[config.mk]
export PLATFORM = ihp-sg13g2
export DESIGN_NAME = dbg_cmd_arbiter
export DESIGN_NICKNAME = d
export VERILOG_FILES = /design/src/rtl/dbg_pkg.sv /design/src/rtl/dbg_rr_pick.sv /design/src/rtl/dbg_cmd_arbiter.sv
export SDC_FILE = /design/constraint.sdc
export NUM_CORES = 1
export LEC_CHECK = 0
export BUFFER_PORTS_ARGS = -buffer_cell sg13g2_buf_2
export CAP_MARGIN = 40
export CORE_ASPECT_RATIO = 0.75
export CORE_UTILIZATION = 38
export CTS_BUF_LIST = sg13g2_buf_4 sg13g2_buf_8 sg13g2_buf_16
export CTS_CLUSTER_SIZE = 6
export DETAILED_ROUTE_END_ITERATION = 12
export PLACE_DENSITY = 0.69
export SLEW_MARGIN = 20
export SYNTH_ARGS = -nofsm -noshare
export SYNTH_HDL_FRONTEND = slang
export SYNTH_SLANG_ARGS = --single-unit
[constraint.sdc]
create_clock -name clk -period 2.3 [get_ports clk]
set_input_delay 0.115 -clock clk [delete_from_list [all_inputs] [get_ports clk]]
set_output_delay 0.115 -clock clk [all_outputs]
set_load 0.02 [all_outputs]
[src/rtl/dbg_pkg.sv]
`default_nettype none
// -----------------------------------------------------------------------------
// dbg_pkg : debug command encodings and arbiter state type shared by the debug taps
// Rev 1.0
// -----------------------------------------------------------------------------
package dbg_pkg;

    typedef enum logic [1:0] {
        ST_IDLE  = 2'd0,
        ST_ISSUE = 2'd1,
        ST_ABORT = 2'd2,
        ST_RESP  = 2'd3
    } dbg_arb_state_e;

    localparam logic [7:0] DBG_CMD_NONE  = 8'h00;
    localparam int         DBG_CMD_MEM   = 7;
    localparam int         DBG_CMD_WRITE = 6;
    localparam logic [7:0] DBG_END       = 8'haa;

endpackage
`default_nettype wire

[src/rtl/dbg_rr_pick.sv]
`default_nettype none
// -----------------------------------------------------------------------------
// dbg_rr_pick : combinational round-robin picker, first request at or after i_ptr
// Rev 1.0
// -----------------------------------------------------------------------------
module dbg_rr_pick #(
    parameter int N  = 2,
    parameter int PW = $clog2(N)
) (
    input  logic [N-1:0]  i_req,
    input  logic [PW-1:0] i_ptr,
    output logic [N-1:0]  o_gnt,
    output logic [PW-1:0] o_idx,
    output logic          o_any
);

    int          w_c;
    logic [PW-1:0] w_ci;

    // Wrap by subtraction so non-power-of-two N never indexes past N-1.
    always_comb begin
        o_gnt = '0;
        o_idx = '0;
        o_any = 1'b0;
        w_c   = 0;
        w_ci  = '0;
        for (int i = 0; i < N; i++) begin
            w_c = int'(i_ptr) + i;
            if (w_c >= N) begin
                w_c = w_c - N;
            end
            w_ci = PW'(w_c);
            if (!o_any && i_req[w_ci]) begin
                o_any       = 1'b1;
                o_gnt[w_ci] = 1'b1;
                o_idx       = w_ci;
            end
        end
    end

endmodule
`default_nettype wire

[src/rtl/dbg_cmd_arbiter.sv]
`default_nettype none
// -----------------------------------------------------------------------------
// dbg_cmd_arbiter : shares the dbg_module command port between debug front-ends
// Rev 1.0
// -----------------------------------------------------------------------------
module dbg_cmd_arbiter
    import dbg_pkg::*;
#(
    parameter int N_REQ   = 2,
    parameter int TIMEOUT = 1024
) (
    input  logic                     clk,
    input  logic                     rstn_i,
    input  logic [N_REQ-1:0]         req_valid_i,
    input  logic [N_REQ-1:0][7:0]    req_cmd_i,
    input  logic [N_REQ-1:0][31:0]   req_addr_i,
    input  logic [N_REQ-1:0][31:0]   req_data_i,
    input  logic [N_REQ-1:0]         req_lock_i,
    output logic [N_REQ-1:0]         req_gnt_o,
    output logic [N_REQ-1:0]         rsp_valid_o,
    output logic [31:0]              rsp_data_o,
    output logic                     rsp_err_o,
    output logic [7:0]               dbg_cmd_o,
    output logic [31:0]              dbg_addr_o,
    output logic [31:0]              dbg_data_o,
    input  logic [31:0]              dbg_data_i,
    input  logic                     dbg_ready_i,
    output logic [$clog2(N_REQ)-1:0] owner_o,
    output logic                     busy_o
);

    localparam int            OW       = $clog2(N_REQ);
    localparam int            CW       = (TIMEOUT > 0) ? $clog2(TIMEOUT + 1) : 1;
    localparam logic [CW-1:0] TO_LAST  = CW'((TIMEOUT > 0) ? TIMEOUT - 1 : 0);
    localparam logic [OW-1:0] LAST_IDX = OW'(N_REQ - 1);

    dbg_arb_state_e    r_state;
    dbg_arb_state_e    w_next;
    logic [OW-1:0]     r_ptr;
    logic [OW-1:0]     r_owner;
    logic              r_lock;
    logic [CW-1:0]     r_cnt;
    logic [7:0]        r_dbg_cmd;
    logic [31:0]       r_dbg_addr;
    logic [31:0]       r_dbg_data;
    logic [N_REQ-1:0]  r_rsp_valid;
    logic [31:0]       r_rsp_data;
    logic              r_rsp_err;
    logic              r_busy;

    logic              w_locked;
    logic [N_REQ-1:0]  w_own_mask;
    logic [N_REQ-1:0]  w_cand;
    logic [N_REQ-1:0]  w_pick_gnt;
    logic [OW-1:0]     w_pick_idx;
    logic              w_pick_any;
    logic              w_grant;
    logic [7:0]        w_sel_cmd;
    logic              w_timeout;
    logic [OW-1:0]     w_rsp_owner;
    logic [31:0]       w_rsp_data;
    logic              w_rsp_err;

    always_comb begin
        w_own_mask          = '0;
        w_own_mask[r_owner] = 1'b1;
    end

    // A lock that the owner has released no longer filters this cycle's arbitration.
    assign w_locked  = r_lock & req_lock_i[r_owner];
    assign w_cand    = w_locked ? (req_valid_i & w_own_mask) : req_valid_i;
    assign w_grant   = (r_state == ST_IDLE) && w_pick_any;
    assign w_sel_cmd = req_cmd_i[w_pick_idx];
    assign w_timeout = (TIMEOUT != 0) && (r_cnt == TO_LAST);

    dbg_rr_pick #(
        .N  (N_REQ),
        .PW (OW)
    ) u_pick (
        .i_req (w_cand),
        .i_ptr (r_ptr),
        .o_gnt (w_pick_gnt),
        .o_idx (w_pick_idx),
        .o_any (w_pick_any)
    );

    always_ff @(posedge clk) begin
        if (!rstn_i) begin
            r_state <= ST_IDLE;
        end else begin
            r_state <= w_next;
        end
    end

    always_comb begin
        w_next = r_state;
        case (r_state)
            ST_IDLE: begin
                if (w_grant) begin
                    w_next = (w_sel_cmd == DBG_CMD_NONE) ? ST_RESP : ST_ISSUE;
                end
            end
            ST_ISSUE: begin
                if (dbg_ready_i) begin
                    w_next = ST_RESP;
                end else if (w_timeout) begin
                    w_next = ST_ABORT;
                end
            end
            ST_ABORT: w_next = ST_RESP;
            ST_RESP:  w_next = ST_IDLE;
            default:  w_next = ST_IDLE;
        endcase
    end

    // Illegal commands and aborts both answer with err=1 and zero data.
    always_comb begin
        req_gnt_o   = w_grant ? w_pick_gnt : '0;
        w_rsp_owner = (r_state == ST_IDLE) ? w_pick_idx : r_owner;
        w_rsp_data  = '0;
        w_rsp_err   = 1'b1;
        if ((r_state == ST_ISSUE) && dbg_ready_i) begin
            w_rsp_data = dbg_data_i;
            w_rsp_err  = 1'b0;
        end
    end

    always_ff @(posedge clk) begin
        if (!rstn_i) begin
            r_ptr       <= '0;
            r_owner     <= '0;
            r_lock      <= 1'b0;
            r_cnt       <= '0;
            r_dbg_cmd   <= DBG_CMD_NONE;
            r_dbg_addr  <= '0;
            r_dbg_data  <= '0;
            r_rsp_valid <= '0;
            r_rsp_data  <= '0;
            r_rsp_err   <= 1'b0;
            r_busy      <= 1'b0;
        end else begin
            r_busy      <= (w_next != ST_IDLE);
            r_rsp_valid <= '0;
            r_cnt       <= (r_state == ST_ISSUE) ? r_cnt + 1'b1 : '0;

            if (w_grant) begin
                r_owner    <= w_pick_idx;
                r_dbg_cmd  <= w_sel_cmd;
                r_dbg_addr <= req_addr_i[w_pick_idx];
                r_dbg_data <= req_data_i[w_pick_idx];
                if (!w_locked) begin
                    r_ptr <= (w_pick_idx == LAST_IDX) ? '0 : w_pick_idx + 1'b1;
                end
            end else if (w_next != ST_ISSUE) begin
                r_dbg_cmd <= DBG_CMD_NONE;
            end

            if (w_next == ST_RESP) begin
                r_rsp_valid[w_rsp_owner] <= 1'b1;
                r_rsp_data               <= w_rsp_data;
                r_rsp_err                <= w_rsp_err;
            end

            if (r_state == ST_RESP) begin
                r_lock <= req_lock_i[r_owner];
            end else if ((r_state == ST_IDLE) && !req_lock_i[r_owner]) begin
                r_lock <= 1'b0;
            end
        end
    end

    assign rsp_valid_o = r_rsp_valid;
    assign rsp_data_o  = r_rsp_data;
    assign rsp_err_o   = r_rsp_err;
    assign dbg_cmd_o   = r_dbg_cmd;
    assign dbg_addr_o  = r_dbg_addr;
    assign dbg_data_o  = r_dbg_data;
    assign owner_o     = r_owner;
    assign busy_o      = r_busy;

endmodule
`default_nettype wire

* Yosys cells after proc, flatten, opt, wreduce, memory -nomap -nowiden *
Index checks and enable logic that the tools add are counted.

word-level totals
  register bits after elaboration = 124
  input bits = 183
  word-level logic and storage cells = 99
  output and inout bits = 111

operators by class
  bitwise logic cells = 4
  multiplexer cells = 43
  eq/ne operators = 6
  reduce and logical (&&, ||, !) cells = 18
  $lt $le $gt $ge = 11
  add/sub/neg operators = 5

operators by type and width
  kind                     count
  $mux W32                 5
  $mux W8                  4
  $mux W1                  21
  $mux W2                  8
  $add A11 B1 Y11 const B  1
  $eq A11 B10 Y1 const B   1
  $lt A1 B2 Y1 const B     5
  $logic_and A1 B1 Y1      8
  $logic_not A8 Y1         1
  $pmux W2 S4              1
  $eq A2 B2 Y1 const B     3
  $reduce_and A2 Y1        3
  $reduce_bool A2 Y1       3
  $demux W1 S1             4
  $ge A1 B1 Y1 const B     4
  $add A1 B1 Y2 const B    1
  $and A2 B2 Y2            1
  $eq A2 B1 Y1 const B     1
  $ge A1 B2 Y1 const B     1
  $ge A2 B2 Y1 const B     1
  $logic_not A1 Y1         2
  $logic_not A2 Y1         1
  $ne A2 B1 Y1 const B     1
  $or A2 B2 Y2             1
  other kinds (4)          5

* Longest topological paths before layout *
Gate-level depths: netlist of run 1.

  depth in word-level cells = 21
  mapped depth = 8
  depth with buffers taken out = 5

* Cells and area by module *
From an unflattened synthesis of run 1, not the netlist that was laid out.

second synthesis, totals
  cell total of the unflattened synthesis = 666
  area total of the unflattened synthesis = 11403.5 µm²

by module, submodules not included
  module           sequential area each (µm²)  times used  area an instance (µm²)  cells each
  dbg_cmd_arbiter  6074.6                      1           11354.5                 660
  dbg_rr_pick      0.0                         1           49.0                    6

* Least setup slack after synthesis of run 1 *
No wires, ideal clock.

  path kind = register -> register
  from = register r_owner, in the netlist owner_o
  to = register r_rsp_data[10], in the netlist rsp_data_o[10]
  buffers on the path = 2
  arrival = 1171 ps
  data required time = 2178 ps
  setup time = 122 ps
  setup slack = 1008 ps
  clock period less this slack = 1292 ps
  stages on the path, launching flop included = 8
  cell sequence = dfrbpq_1 -> nand3_1 -> a221oi_1 -> buf_4 -> mux2_1 -> nor2_2 -> buf_8 -> o21ai_1

between the ends
  cells in the longest elaborated chain, start to end = 19
  elaborated cells between the ends (all ways) = 28
  classes of those cells = order compare: 2; eq/ne: 1; mux: 18; bitwise: 2; reduce/logical: 5

RTL lines
  item                                                                       line                    RTL
  start: declaration                                                         dbg_cmd_arbiter.sv:40   logic [OW-1:0] r_owner;
  start signal: assignment                                                   dbg_cmd_arbiter.sv:147  r_owner <= w_pick_idx;
  $lt A1 B2 Y1 (not written as such) / $ge A1 B1 Y1 (equally long branches)  dbg_cmd_arbiter.sv:66   w_own_mask[r_owner] = 1'b1;
  $logic_and A1 B1 Y1 (not written as such)                                  dbg_cmd_arbiter.sv:66
  $mux W1 (not written as such)                                              dbg_cmd_arbiter.sv:66
  $demux W1 S1                                                               dbg_cmd_arbiter.sv:66
  $and A2 B2 Y2                                                              dbg_cmd_arbiter.sv:71   assign w_cand = w_locked ? (req_valid_i & w_own_mask) : req_valid_i;
  $mux W2 *                                                                  dbg_cmd_arbiter.sv:71
  $mux W1 (not written as such) (2 in series)                                dbg_rr_pick.sv:33       if (!o_any && i_req[w_ci]) begin
  $mux W1                                                                    dbg_rr_pick.sv:33
  $logic_not A1 Y1                                                           dbg_rr_pick.sv:33
  $logic_and A1 B1 Y1                                                        dbg_rr_pick.sv:33
  $mux W1                                                                    dbg_rr_pick.sv:33
  $mux W8 (not written as such) (2 in series)                                dbg_cmd_arbiter.sv:73   assign w_sel_cmd = req_cmd_i[w_pick_idx];
  $logic_not A8 Y1                                                           dbg_cmd_arbiter.sv:100  w_next = (w_sel_cmd == DBG_CMD_NONE) ? ST_RESP : ST_ISSUE;
  $mux W2                                                                    dbg_cmd_arbiter.sv:100
  $mux W2 *                                                                  dbg_cmd_arbiter.sv:99   if (w_grant) begin
  $pmux W2 S4 *                                                              dbg_cmd_arbiter.sv:97   case (r_state)
  $eq A2 B2 Y1 *                                                             dbg_cmd_arbiter.sv:158  if (w_next == ST_RESP) begin
  end signal: assignment                                                     dbg_cmd_arbiter.sv:160  r_rsp_data <= w_rsp_data;
  end: declaration                                                           dbg_cmd_arbiter.sv:47   logic [31:0] r_rsp_data;

Mark *: on every way between the ends. The rest lies on a longest branch, timed or not. The select of a mux whose other input is x is not followed.
A chain may end at the register's enable or synchronous reset.

* Worst setup path in the final report of run 1 *
  from = register r_owner, in the netlist owner_o
  to = register r_rsp_data[8], in the netlist rsp_data_o[8]

Same word-level chain as after synthesis.

==> summary.txt, run 1 <==
Power and ir drop
  • Power, Total: 7.05 mW
  • Peak supply drop: 5.70 mV
  • P per Cell Area: 411 nW/um^2
  • Leakage: 896 nW

Setup path
  • CP cell instances: nand3_1 -> a221oi_1 -> mux2_1 -> nor2_2 -> buf_1 -> o21ai_1 -> dlygate4sd3_1
  • CP peak stage delay: 0.42 ns
  • Crit path kind: flip-flop to flip-flop
  • WP data required: 2.54 ns
  • Critical Path Start Type: flip-flop
  • Arr. time, crit path: 2.19 ns
  • Critical Path Sink Type: flip-flop
  • R2R setup slack: 0.35 ns
  • Slowest CP cell: dlygate4sd3_1
  • Crit Path Max Fanout: 7

GRT
  • Vias in the first global route: 6653
  • First-pass GRT wire length: 45600 um
  • Largest net degree at the start of global routing: 17
  • Initial antenna violation count: 0
  • GRT Total Usage: 9.16%
  • GR Overflow Total: 0

Layout
  • Final non-filler cell area: 17100 um^2
  • Area of the multi-input gates: 4770 um^2
  • Most common cell after layout, fill and taps aside: buf_2
  • ANT cells: 0
  • Fin nets: 1369
  • Fill cells: 1601
  • Commonest non-fill, non-tap cells in the layout: buf_2, dfrbpq_1, tiehi
  • Area grow syn2layout: 49.4%
  • Register Area: 6070 um^2
  • Share of layout cells above drive strength 1: 29.4%

Die
  • Starting Density: 38.9%
  • Die Y: 185 um
  • Num rows: 39
  • Die width: 236 um
  • Ports: 294
  • # Taps: 0
  • Core Area: 29500 um^2
  • Die ar.: 43700 um^2

STA
  • Final period utilization: 84.8%
  • Final Hold Viols: 0
  • Worst Clk Skew: 0.00715 ns
  • Final slew viol count: 0
  • Worst-Margin Slew: 0.664 ns
  • Max-fanout violation count: 1
  • Fmax: 513 MHz
  • Min Tclk post-route: 1.95 ns
  • RSZ-0062 raised after global routing: no
  • Final setup violation count: 0
  • Worst relative slew slack: 73.5%
  • Setup TNS: 0 ns
  • Final worst slack: 0.349 ns

Yosys
  • Cell Area, Synth: 11500 um^2
  • Syn Inst Count: 657
  • Synth warnings: 1
  • Post-Syn Area per Cell: 17.5 um^2
  • #FFs+latches synth: 124
  • Synth unique cells: 28
  • Synth Flop Type: dfrbpq_1
  • Sequential share of the synthesized area: 53.0%

Clock network
  • TritonCTS clock tree: built
  • H-tree depth: 5
  • Total CTS buffers: 49
  • Post-CTS sizing: 0
  • Clock Root Buffer: buf_8
  • Max Root-Sink Buffers: 3
  • CTS sink count: 124
  • Worst skew pair latency: 0.37 ns
  • Worst-path clk slew: 0.03 ns

Routing
  • Vias: 6090
  • Drt total wl: 30400 um
  • # DRC: 0
  • Drt wl/cell: 25.6 um
  • Post-DRT Antenna Nets: 0
  • DR iter-0 viols: 344
  • Vias/cell: 5.13
  • Drt pass-1 iters: 4

Place
  • # port buffers: 293
  • Final GP Congestion: 0.625
  • Placed cell area: 15000 um^2
  • Post-Place Setup Slack: 0.542 ns
  • Placed wire-length estimate: 23900 um

Worst hold path
  • Worst hold path class: input port to flip-flop

Outcome
  • Failing checks: max-fanout violations
  • Status: complete, but fails checks

Flow run
  • Max-Cap Viols: 0
[power breakdown]
group          internal [mW]  total, mW  switching, mW
clock network           2.06       2.89          0.828
registers               3.15       3.22         0.0607
logic                  0.458      0.941          0.483
[flip-flops by register name (all words and copies together), names as in the netlist, 2 cells and up]
register,count
dbg_addr_o,32
dbg_data_o,32
rsp_data_o,32
r_cnt,11
dbg_cmd_o,8
r_state,2
rsp_valid_o,2
[metrics by stage]
step / util, % / hold slack, ns / std cells
2_1_floorplan: - / 0.201 / 780
3_3_place_gp: 50.9 / 0.278 / 1098
3_5_place_dp: 50.9 / 0.278 / 1099
4_1_cts: 58.1 / 0.00998 / 1188
5_1_grt: 58.1 / 0.00602 / 1188
6_report: 58.1 / 0.0355 / 1188
[worst paths after layout]
kind | depth (start not counted) | end | from
worst min-delay path | 3 | rsp_data_o[12] | rstn_i
worst min register to register | 2 | dbg_cmd_o[0] | dbg_cmd_o[0]
worst max register to register | 7 | rsp_data_o[8] | owner_o
worst max-delay path | 7 | rsp_data_o[8] | owner_o
[cell usage after synthesis (all sizes together) (3+ instances only)]
master / instances / area, um^2
dfrbpq: 124 / 6070
nand2: 115 / 835
a21oi: 80 / 726
nand2b: 67 / 608
mux2: 66 / 1200
buf: 51 / 572
nand3: 35 / 318
o21ai: 33 / 299
nor2: 18 / 134
or2: 11 / 99.8
a22oi: 9 / 97.6
inv: 8 / 43.5
nor2b: 7 / 67.1
nor3: 7 / 63.5
a221oi: 6 / 87.1
xnor2: 5 / 72.6
xor2: 4 / 58.1
nand4: 3 / 32.7
nor4: 3 / 32.7
[critical path: cells and delay by family (launching register included)]
family	cells	cell delay, ns
flip-flops	1	0.24
multiplexers	1	0.26
AO/OA/AOI/OAI	2	0.43
AND/OR/NAND/NOR	2	0.29
buffers and inverters	2	0.61
[repair_timing]
action / 4_1_cts / 5_1_grt
hold buffers: 36 / 0
setup buffers: 0 / 0
hold endpoints to repair: 33 / 0
[layer usage]
| layer | track usage [%] | up-vias | routed length (um) |
|---|---|---|---|
| Metal1 | - | 3267 | - |
| Metal4 | 0 | 2 | 807 |
| Metal2 | 21.5 | 2720 | 15500 |
| Metal3 | 15.7 | 101 | 14200 |
| Metal5 | 0 | - | 7 |
[logic make-up after synthesis]
group	share of synthesized area [%]
simple gates	19.5
compound gates	10.5
other cells	0.0633
mux	10.4
buf+inv	5.36
xor+xnor	1.14
flops	53.0
[area by class of cell]
cell class	count	share of cell area, %
sequential	124	35.5
inverter	8	0.254
multi-input combinational	473	27.9
timing repair buffer	406	22.3
clock buffer	49	8.78
clock inverter	4	0.127
tie	124	5.25
Note: power is estimated with default switching activity, not from simulation.
==> run 2: changes to the inputs <==
--- a/config.mk
+++ b/config.mk
@@ -12,7 +12,7 @@
 export CTS_BUF_LIST = sg13g2_buf_4 sg13g2_buf_8 sg13g2_buf_16
 export CTS_CLUSTER_SIZE = 6
 export DETAILED_ROUTE_END_ITERATION = 12
-export PLACE_DENSITY = 0.69
+export PLACE_DENSITY = 0.72
 export SLEW_MARGIN = 20
 export SYNTH_ARGS = -nofsm -noshare
 export SYNTH_HDL_FRONTEND = slang
==> constraint.sdc (replaced) <==
create_clock -name clk -period 1.7 [get_ports clk]
set_input_delay 0.085 -clock clk [delete_from_list [all_inputs] [get_ports clk]]
set_output_delay 0.085 -clock clk [all_outputs]
set_load 0.02 [all_outputs]
==> run 2 against run 1 <==
The flow still finishes with violations (max-fanout violations). First-iteration DRC count up 1.2%. Cell count increased by 4.6%. Worst setup slack lost 0.23 ns. Sequential power is 35% higher. Count of clock-buffer cells in the layout stayed put. Routed wire length grew 7.0%. Clock skew down 0.00098 ns. Sequential cell count unchanged. Critical path type unchanged.
==> summary.txt, run 2 (same netlist as run 1, synthesis figures left out) <==
Outcome
  • Status: complete, but fails checks
  • Failing checks: max-fanout violations

Worst hold path
  • Hold endpoint: dbg_addr_o[10]
  • Hold_sp: req_addr_i[10]
  • Worst hold path class: input port to flip-flop
  • Hold path cells: 4

Layout
  • Share of layout cells above drive strength 1: 29.1%
  • Core Util, Final: 61.4%
  • Commonest non-fill, non-tap cells in the layout: buf_2, tiehi, dfrbpq_1
  • ANT cells: 0
  • Fill cells: 1505
  • Area grow syn2layout: 57.9%
  • Fin cells: 1243
  • Register Area: 6080 um^2
  • Fin nets: 1424
  • Area of the multi-input gates: 4770 um^2
  • Most common cell after layout, fill and taps aside: buf_2

Power and ir drop
  • Switching share of total power: 19.5%
  • Clock share of power: 40.5%
  • P per Cell Area: 532 nW/um^2
  • Register share of total power: 45.2%
  • Cell Int Power: 7.76 mW
  • Logic pwr share: 14.3%
  • Net Switching: 1.88 mW
  • Power, Total: 9.64 mW
  • Leakage: 860 nW
  • Peak supply drop: 16.5 mV

GRT
  • Initial antenna violation count: 0
  • GRT Total Usage: 9.71%
  • GR Overflow Total: 0
  • First-pass GRT wire length: 48300 um
  • Vias in the first global route: 6878
  • Largest net degree at the start of global routing: 17

Clock network
  • H-tree depth: 5
  • TritonCTS clock tree: built
  • Max Root-Sink Buffers: 3
  • Worst skew pair latency: 0.37 ns
  • Worst-path clk slew: 0.02 ns
  • CTS sink count: 124
  • Total CTS buffers: 49
  • Clock Root Buffer: buf_8

Die
  • Starting Density: 38.9%
  • Die Y: 185 um
  • Die ar.: 43700 um^2
  • Die width: 236 um
  • Ports: 294
  • # Taps: 0
  • Num rows: 39
  • Core Area: 29500 um^2

Setup path
  • CP bufs+invs: 4
  • RR Startpoint: r_lock
  • Delay-heaviest family, CP: buffers and inverters
  • Crit path kind: flip-flop to flip-flop
  • Arr. time, crit path: 1.82 ns
  • Top cell by count, worst path: buf_1
  • CP peak stage delay: 0.26 ns
  • Critical Path Start Type: flip-flop
  • CP cell instances: nand3_1 -> a221oi_1 -> buf_1 -> buf_1 -> mux2_1 -> nor2_2 -> buf_8 -> buf_2 -> o21ai_1
  • WP data required: 1.94 ns
  • R2R setup slack: 0.12 ns
  • Worst R2R End: rsp_data_o[9]
  • Reg2Reg Depth: 9
  • Critical Path Sink Type: flip-flop
  • Crit Path Max Fanout: 8
  • Slowest CP cell: a221oi_1

STA
  • Worst relative slew slack: 76.3%
  • Final Hold Viols: 0
  • Final slew viol count: 0
  • Final setup violation count: 0
  • Worst-Margin Slew: 0.594 ns
  • Min Tclk post-route: 1.58 ns
  • RSZ-0062 raised after global routing: no
  • Final period utilization: 92.9%
  • Setup TNS: 0 ns
  • Fmax: 633 MHz
  • Worst Clk Skew: 0.00617 ns
  • Worst hold margin: 0.0218 ns
  • Max-fanout violation count: 1

Place
  • Placed wire-length estimate: 24200 um
  • Final GP Congestion: 0.619
  • Placed insts: 1100
  • # port buffers: 293

Routing
  • # DRC: 0
  • Vias: 6356
  • DR WL Metal4: 646 um
  • DR WL Metal3: 14500 um
  • Drt wl/cell: 26.2 um
  • WL Metal2: 17400 um
  • DR iter-0 viols: 348
  • Post-DRT Antenna Nets: 0
  • Vias/cell: 5.11
  • Drt total wl: 32600 um
  • Drt pass-1 iters: 4

Flow run
  • Max-Cap Viols: 0
==> run 2: worst max path at each step <==
stage	from	endpoint	slack, ns	depth (start not counted)
floorplan	owner_o	rsp_data_o[10]	0.41	7
global placement	owner_o	dbg_data_o[3]	0.21	7
detailed placement	owner_o	dbg_data_o[24]	0.01	9
CTS	owner_o	dbg_data_o[24]	0.005	9
global route	r_lock	rsp_data_o[19]	0.03	9
finish	r_lock	rsp_data_o[9]	0.12	9
==> run 2: tightest hold or removal path, cell delays in order <==
cell and delay [ns]:
buf_2 0.06, mux2_1 0.11, nand2_1 0.04, a21oi_1 0.06
==> run 2: cell type report <==
cell class,count,share of cell area [%]
clock buffer,49,8.31
sequential,124,33.6
tie,124,4.97
clock inverter,4,0.120
inverter,8,0.240
timing repair buffer,461,26.5
multi-input combinational,473,26.4
==> run 2: power groups by stage <==
| stage | sequential (mW) | clock (mW) | combinational, mW |
|---|---|---|---|
| final | 4.36 | 3.91 | 1.38 |
| after global routing | 4.38 | 4.11 | 1.49 |
| after CTS | 4.36 | 3.95 | 1.36 |
| after detailed placement | 4.39 | 0 | 1.23 |
| after global placement | 4.38 | 0 | 1.22 |
| after floorplan | 4.49 | 0 | 0.621 |
==> run 2: what timing repair did <==
item,in CTS,in global routing
endpoints found under the hold margin,60,3
setup buffers,0,3
hold buffers,83,4
pin swaps,1,1
gates resized for setup,0,3
setup endpoints to repair,1,9
==> run 2: per-stage QoR <==
stage	area [um^2]	setup slack, ns
finish	18100	0.120
global route	18100	0.0262
CTS	18000	0.00534
detailed placement	15100	0.0133
global placement	15100	0.210
floorplan	12400	0.408
==> run 2: routing by layer <==
| layer | GRT usage [%] | share of wire, % | vias up |
|---|---|---|---|
| Metal1 | - | - | 3378 |
| Metal2 | 23.6 | 53 | 2858 |
| Metal3 | 15.9 | 45 | 120 |
| Metal4 | 0.0505 | 2.0 | 0 |
| Metal5 | 0 | 0 | - |
==> run 3: changes to the inputs <==
--- a/config.mk
+++ b/config.mk
@@ -7,12 +7,11 @@
 export LEC_CHECK = 0
 export BUFFER_PORTS_ARGS = -buffer_cell sg13g2_buf_2
 export CAP_MARGIN = 40
-export CORE_ASPECT_RATIO = 0.75
-export CORE_UTILIZATION = 38
+export CORE_UTILIZATION = 45
 export CTS_BUF_LIST = sg13g2_buf_4 sg13g2_buf_8 sg13g2_buf_16
 export CTS_CLUSTER_SIZE = 6
 export DETAILED_ROUTE_END_ITERATION = 12
-export PLACE_DENSITY = 0.72
+export PLACE_DENSITY = 0.83
 export SLEW_MARGIN = 20
 export SYNTH_ARGS = -nofsm -noshare
 export SYNTH_HDL_FRONTEND = slang
==> run 3 against run 2 <==
Largest cell class unchanged. Via count rose by 2.2%. Non-clock buffer count fell by 21. Sequential power about the same. Utilization is 10 points higher. Global-route usage is 1.5 points higher. Combinational power decreased by 3%. Worst hold slack got worse by 0.0045 ns. Sequential cell count did not move. Worst setup slack got worse by 0.012 ns. The flow still finishes with violations (max-fanout violations). Critical endpoint is now req_gnt_o[0].
==> summary.txt, run 3 (same netlist as run 1, synthesis figures left out) <==
Die
  • Die ar.: 37900 um^2
  • Ports: 294
  • # Taps: 0
  • Die width: 195 um
  • Die Y: 195 um
  • Starting Density: 46.4%
  • Num rows: 41
  • Core Area: 24700 um^2

Layout
  • Area grow syn2layout: 53.9%
  • ANT cells: 0
  • Fin nets: 1403
  • Share of layout cells above drive strength 1: 29.8%
  • Most common cell after layout, fill and taps aside: buf_2
  • Commonest non-fill, non-tap cells in the layout: buf_2, tiehi, dfrbpq_1
  • Core Util, Final: 71.5%

Clock network
  • Worst skew pair latency: 0.36 ns
  • Clock Root Buffer: buf_8
  • H-tree depth: 5
  • Max Root-Sink Buffers: 3
  • TritonCTS clock tree: built
  • Total CTS buffers: 49
  • Worst-path clk slew: 0.02 ns
  • CTS sink count: 124

STA
  • Max-fanout violation count: 1
  • Final worst slack: 0.108 ns
  • Min Tclk post-route: 1.59 ns
  • Worst-Margin Slew: 0.323 ns
  • Setup TNS: 0 ns
  • Final slew viol count: 0
  • Fmax: 628 MHz
  • Final period utilization: 93.7%
  • Final setup violation count: 0
  • RSZ-0062 raised after global routing: no
  • Final Hold Viols: 0
  • Worst Clk Skew: 0.00527 ns
  • Worst hold margin: 0.0173 ns
  • Worst relative slew slack: 87.1%

Flow run
  • Max-Cap Viols: 0

GRT
  • Metal2 Track Usage GR: 28.5%
  • Initial antenna violation count: 0
  • GR peak layer: Metal2
  • GR Overflow Total: 0
  • Largest net degree at the start of global routing: 17
  • Vias in the first global route: 6814
  • First-pass GRT wire length: 48700 um
  • Metal4 usage: 0%
  • GR Util Metal3: 17.4%
  • GRT Total Usage: 11.2%

Routing
  • Drt pass-1 iters: 5
  • Vias: 6497
  • Vias/cell: 5.32
  • Drt wl/cell: 26.6 um
  • Drt total wl: 32500 um
  • DR iter-0 viols: 363
  • # DRC: 0
  • Post-DRT Antenna Nets: 0

Setup path
  • R2R setup slack: 0.16 ns
  • CP cell instances: buf_1 -> nand3b_1 -> a221oi_1 -> buf_4 -> nor2b_2 -> buf_2
  • Arr. time, crit path: 1.51 ns
  • Crit path kind: flip-flop to primary output
  • Delay-heaviest family, CP: buffers and inverters
  • Critical Path Start Type: flip-flop
  • Critical Path Sink Type: primary output
  • WP data required: 1.62 ns
  • CP peak stage delay: 0.22 ns
  • CP bufs+invs: 3
  • Crit Path Max Fanout: 8
  • Slowest CP cell: a221oi_1

Place
  • Final GP Congestion: 0.625
  • Post-Place Setup Slack: 0.141 ns
  • # port buffers: 293
  • Placed wire-length estimate: 23900 um

Worst hold path
  • Worst hold path class: input port to flip-flop

Outcome
  • Failing checks: max-fanout violations
  • Status: complete, but fails checks

Power and ir drop
  • Leakage: 591 nW
  • P per Cell Area: 543 nW/um^2
  • Peak supply drop: 18.9 mV
  • Power, Total: 9.59 mW
==> run 3: per-stage QoR <==
step | instances | instance area [um^2]
4_1_cts | 1214 | 17500
5_1_grt | 1222 | 17700
6_report | 1222 | 17700
3_3_place_gp | 1109 | 15200
3_5_place_dp | 1109 | 15200
2_1_floorplan | 780 | 12400
==> run 3: layout make-up <==
type / instances / area, um^2
Timing Repair Buffer: 440 / 4330
Tie cell: 124 / 900
Clock inverter: 4 / 21.8
Fill cell: 1090 / 7040
Clock buffer: 49 / 1500
Sequential cell: 124 / 6080
Multi-Input combinational cell: 473 / 4780
Inverter: 8 / 43.5
==> run 3: final timing paths <==
path / start / end / cells after the start
max: r_lock / req_gnt_o[0] / 6
min: req_addr_i[52] / dbg_addr_o[20] / 4
max reg2reg: owner_o / dbg_data_o[12] / 8
min reg2reg: dbg_cmd_o[0] / dbg_cmd_o[0] / 2
==> run 3: routing by layer <==
layer / up-vias / wire (um)
Metal2: 2985 / 17600
Metal5: - / 0
Metal4: 0 / 882
Metal3: 174 / 14000
Metal1: 3338 / -
==> run 3: worst register-to-register path, stage delays in order, from the launching register on <==
cell and delay [ns]:
dfrbpq_2 0.21, nand3_1 0.11, a221oi_1 0.23, buf_2 0.13
buf_2 0.10, mux2_1 0.16, dlygate4sd3_1 0.38, nand2_1 0.04
a21oi_1 0.06
==> run 3: report_power, final <==
group	internal, mW	total (mW)	switching [mW]
Combinational	0.666	1.34	0.678
Clock	2.79	3.89	1.10
Sequential	4.27	4.36	0.0897
Total	7.72	9.59	1.87
==> run 3: timing repair <==
action,4_1_cts,5_1_grt
pin swaps,2,4
resized for setup,3,4
endpoints found under the setup margin,2,31
setup buffers,2,4
hold buffers,50,4
endpoints found under the hold margin,48,3
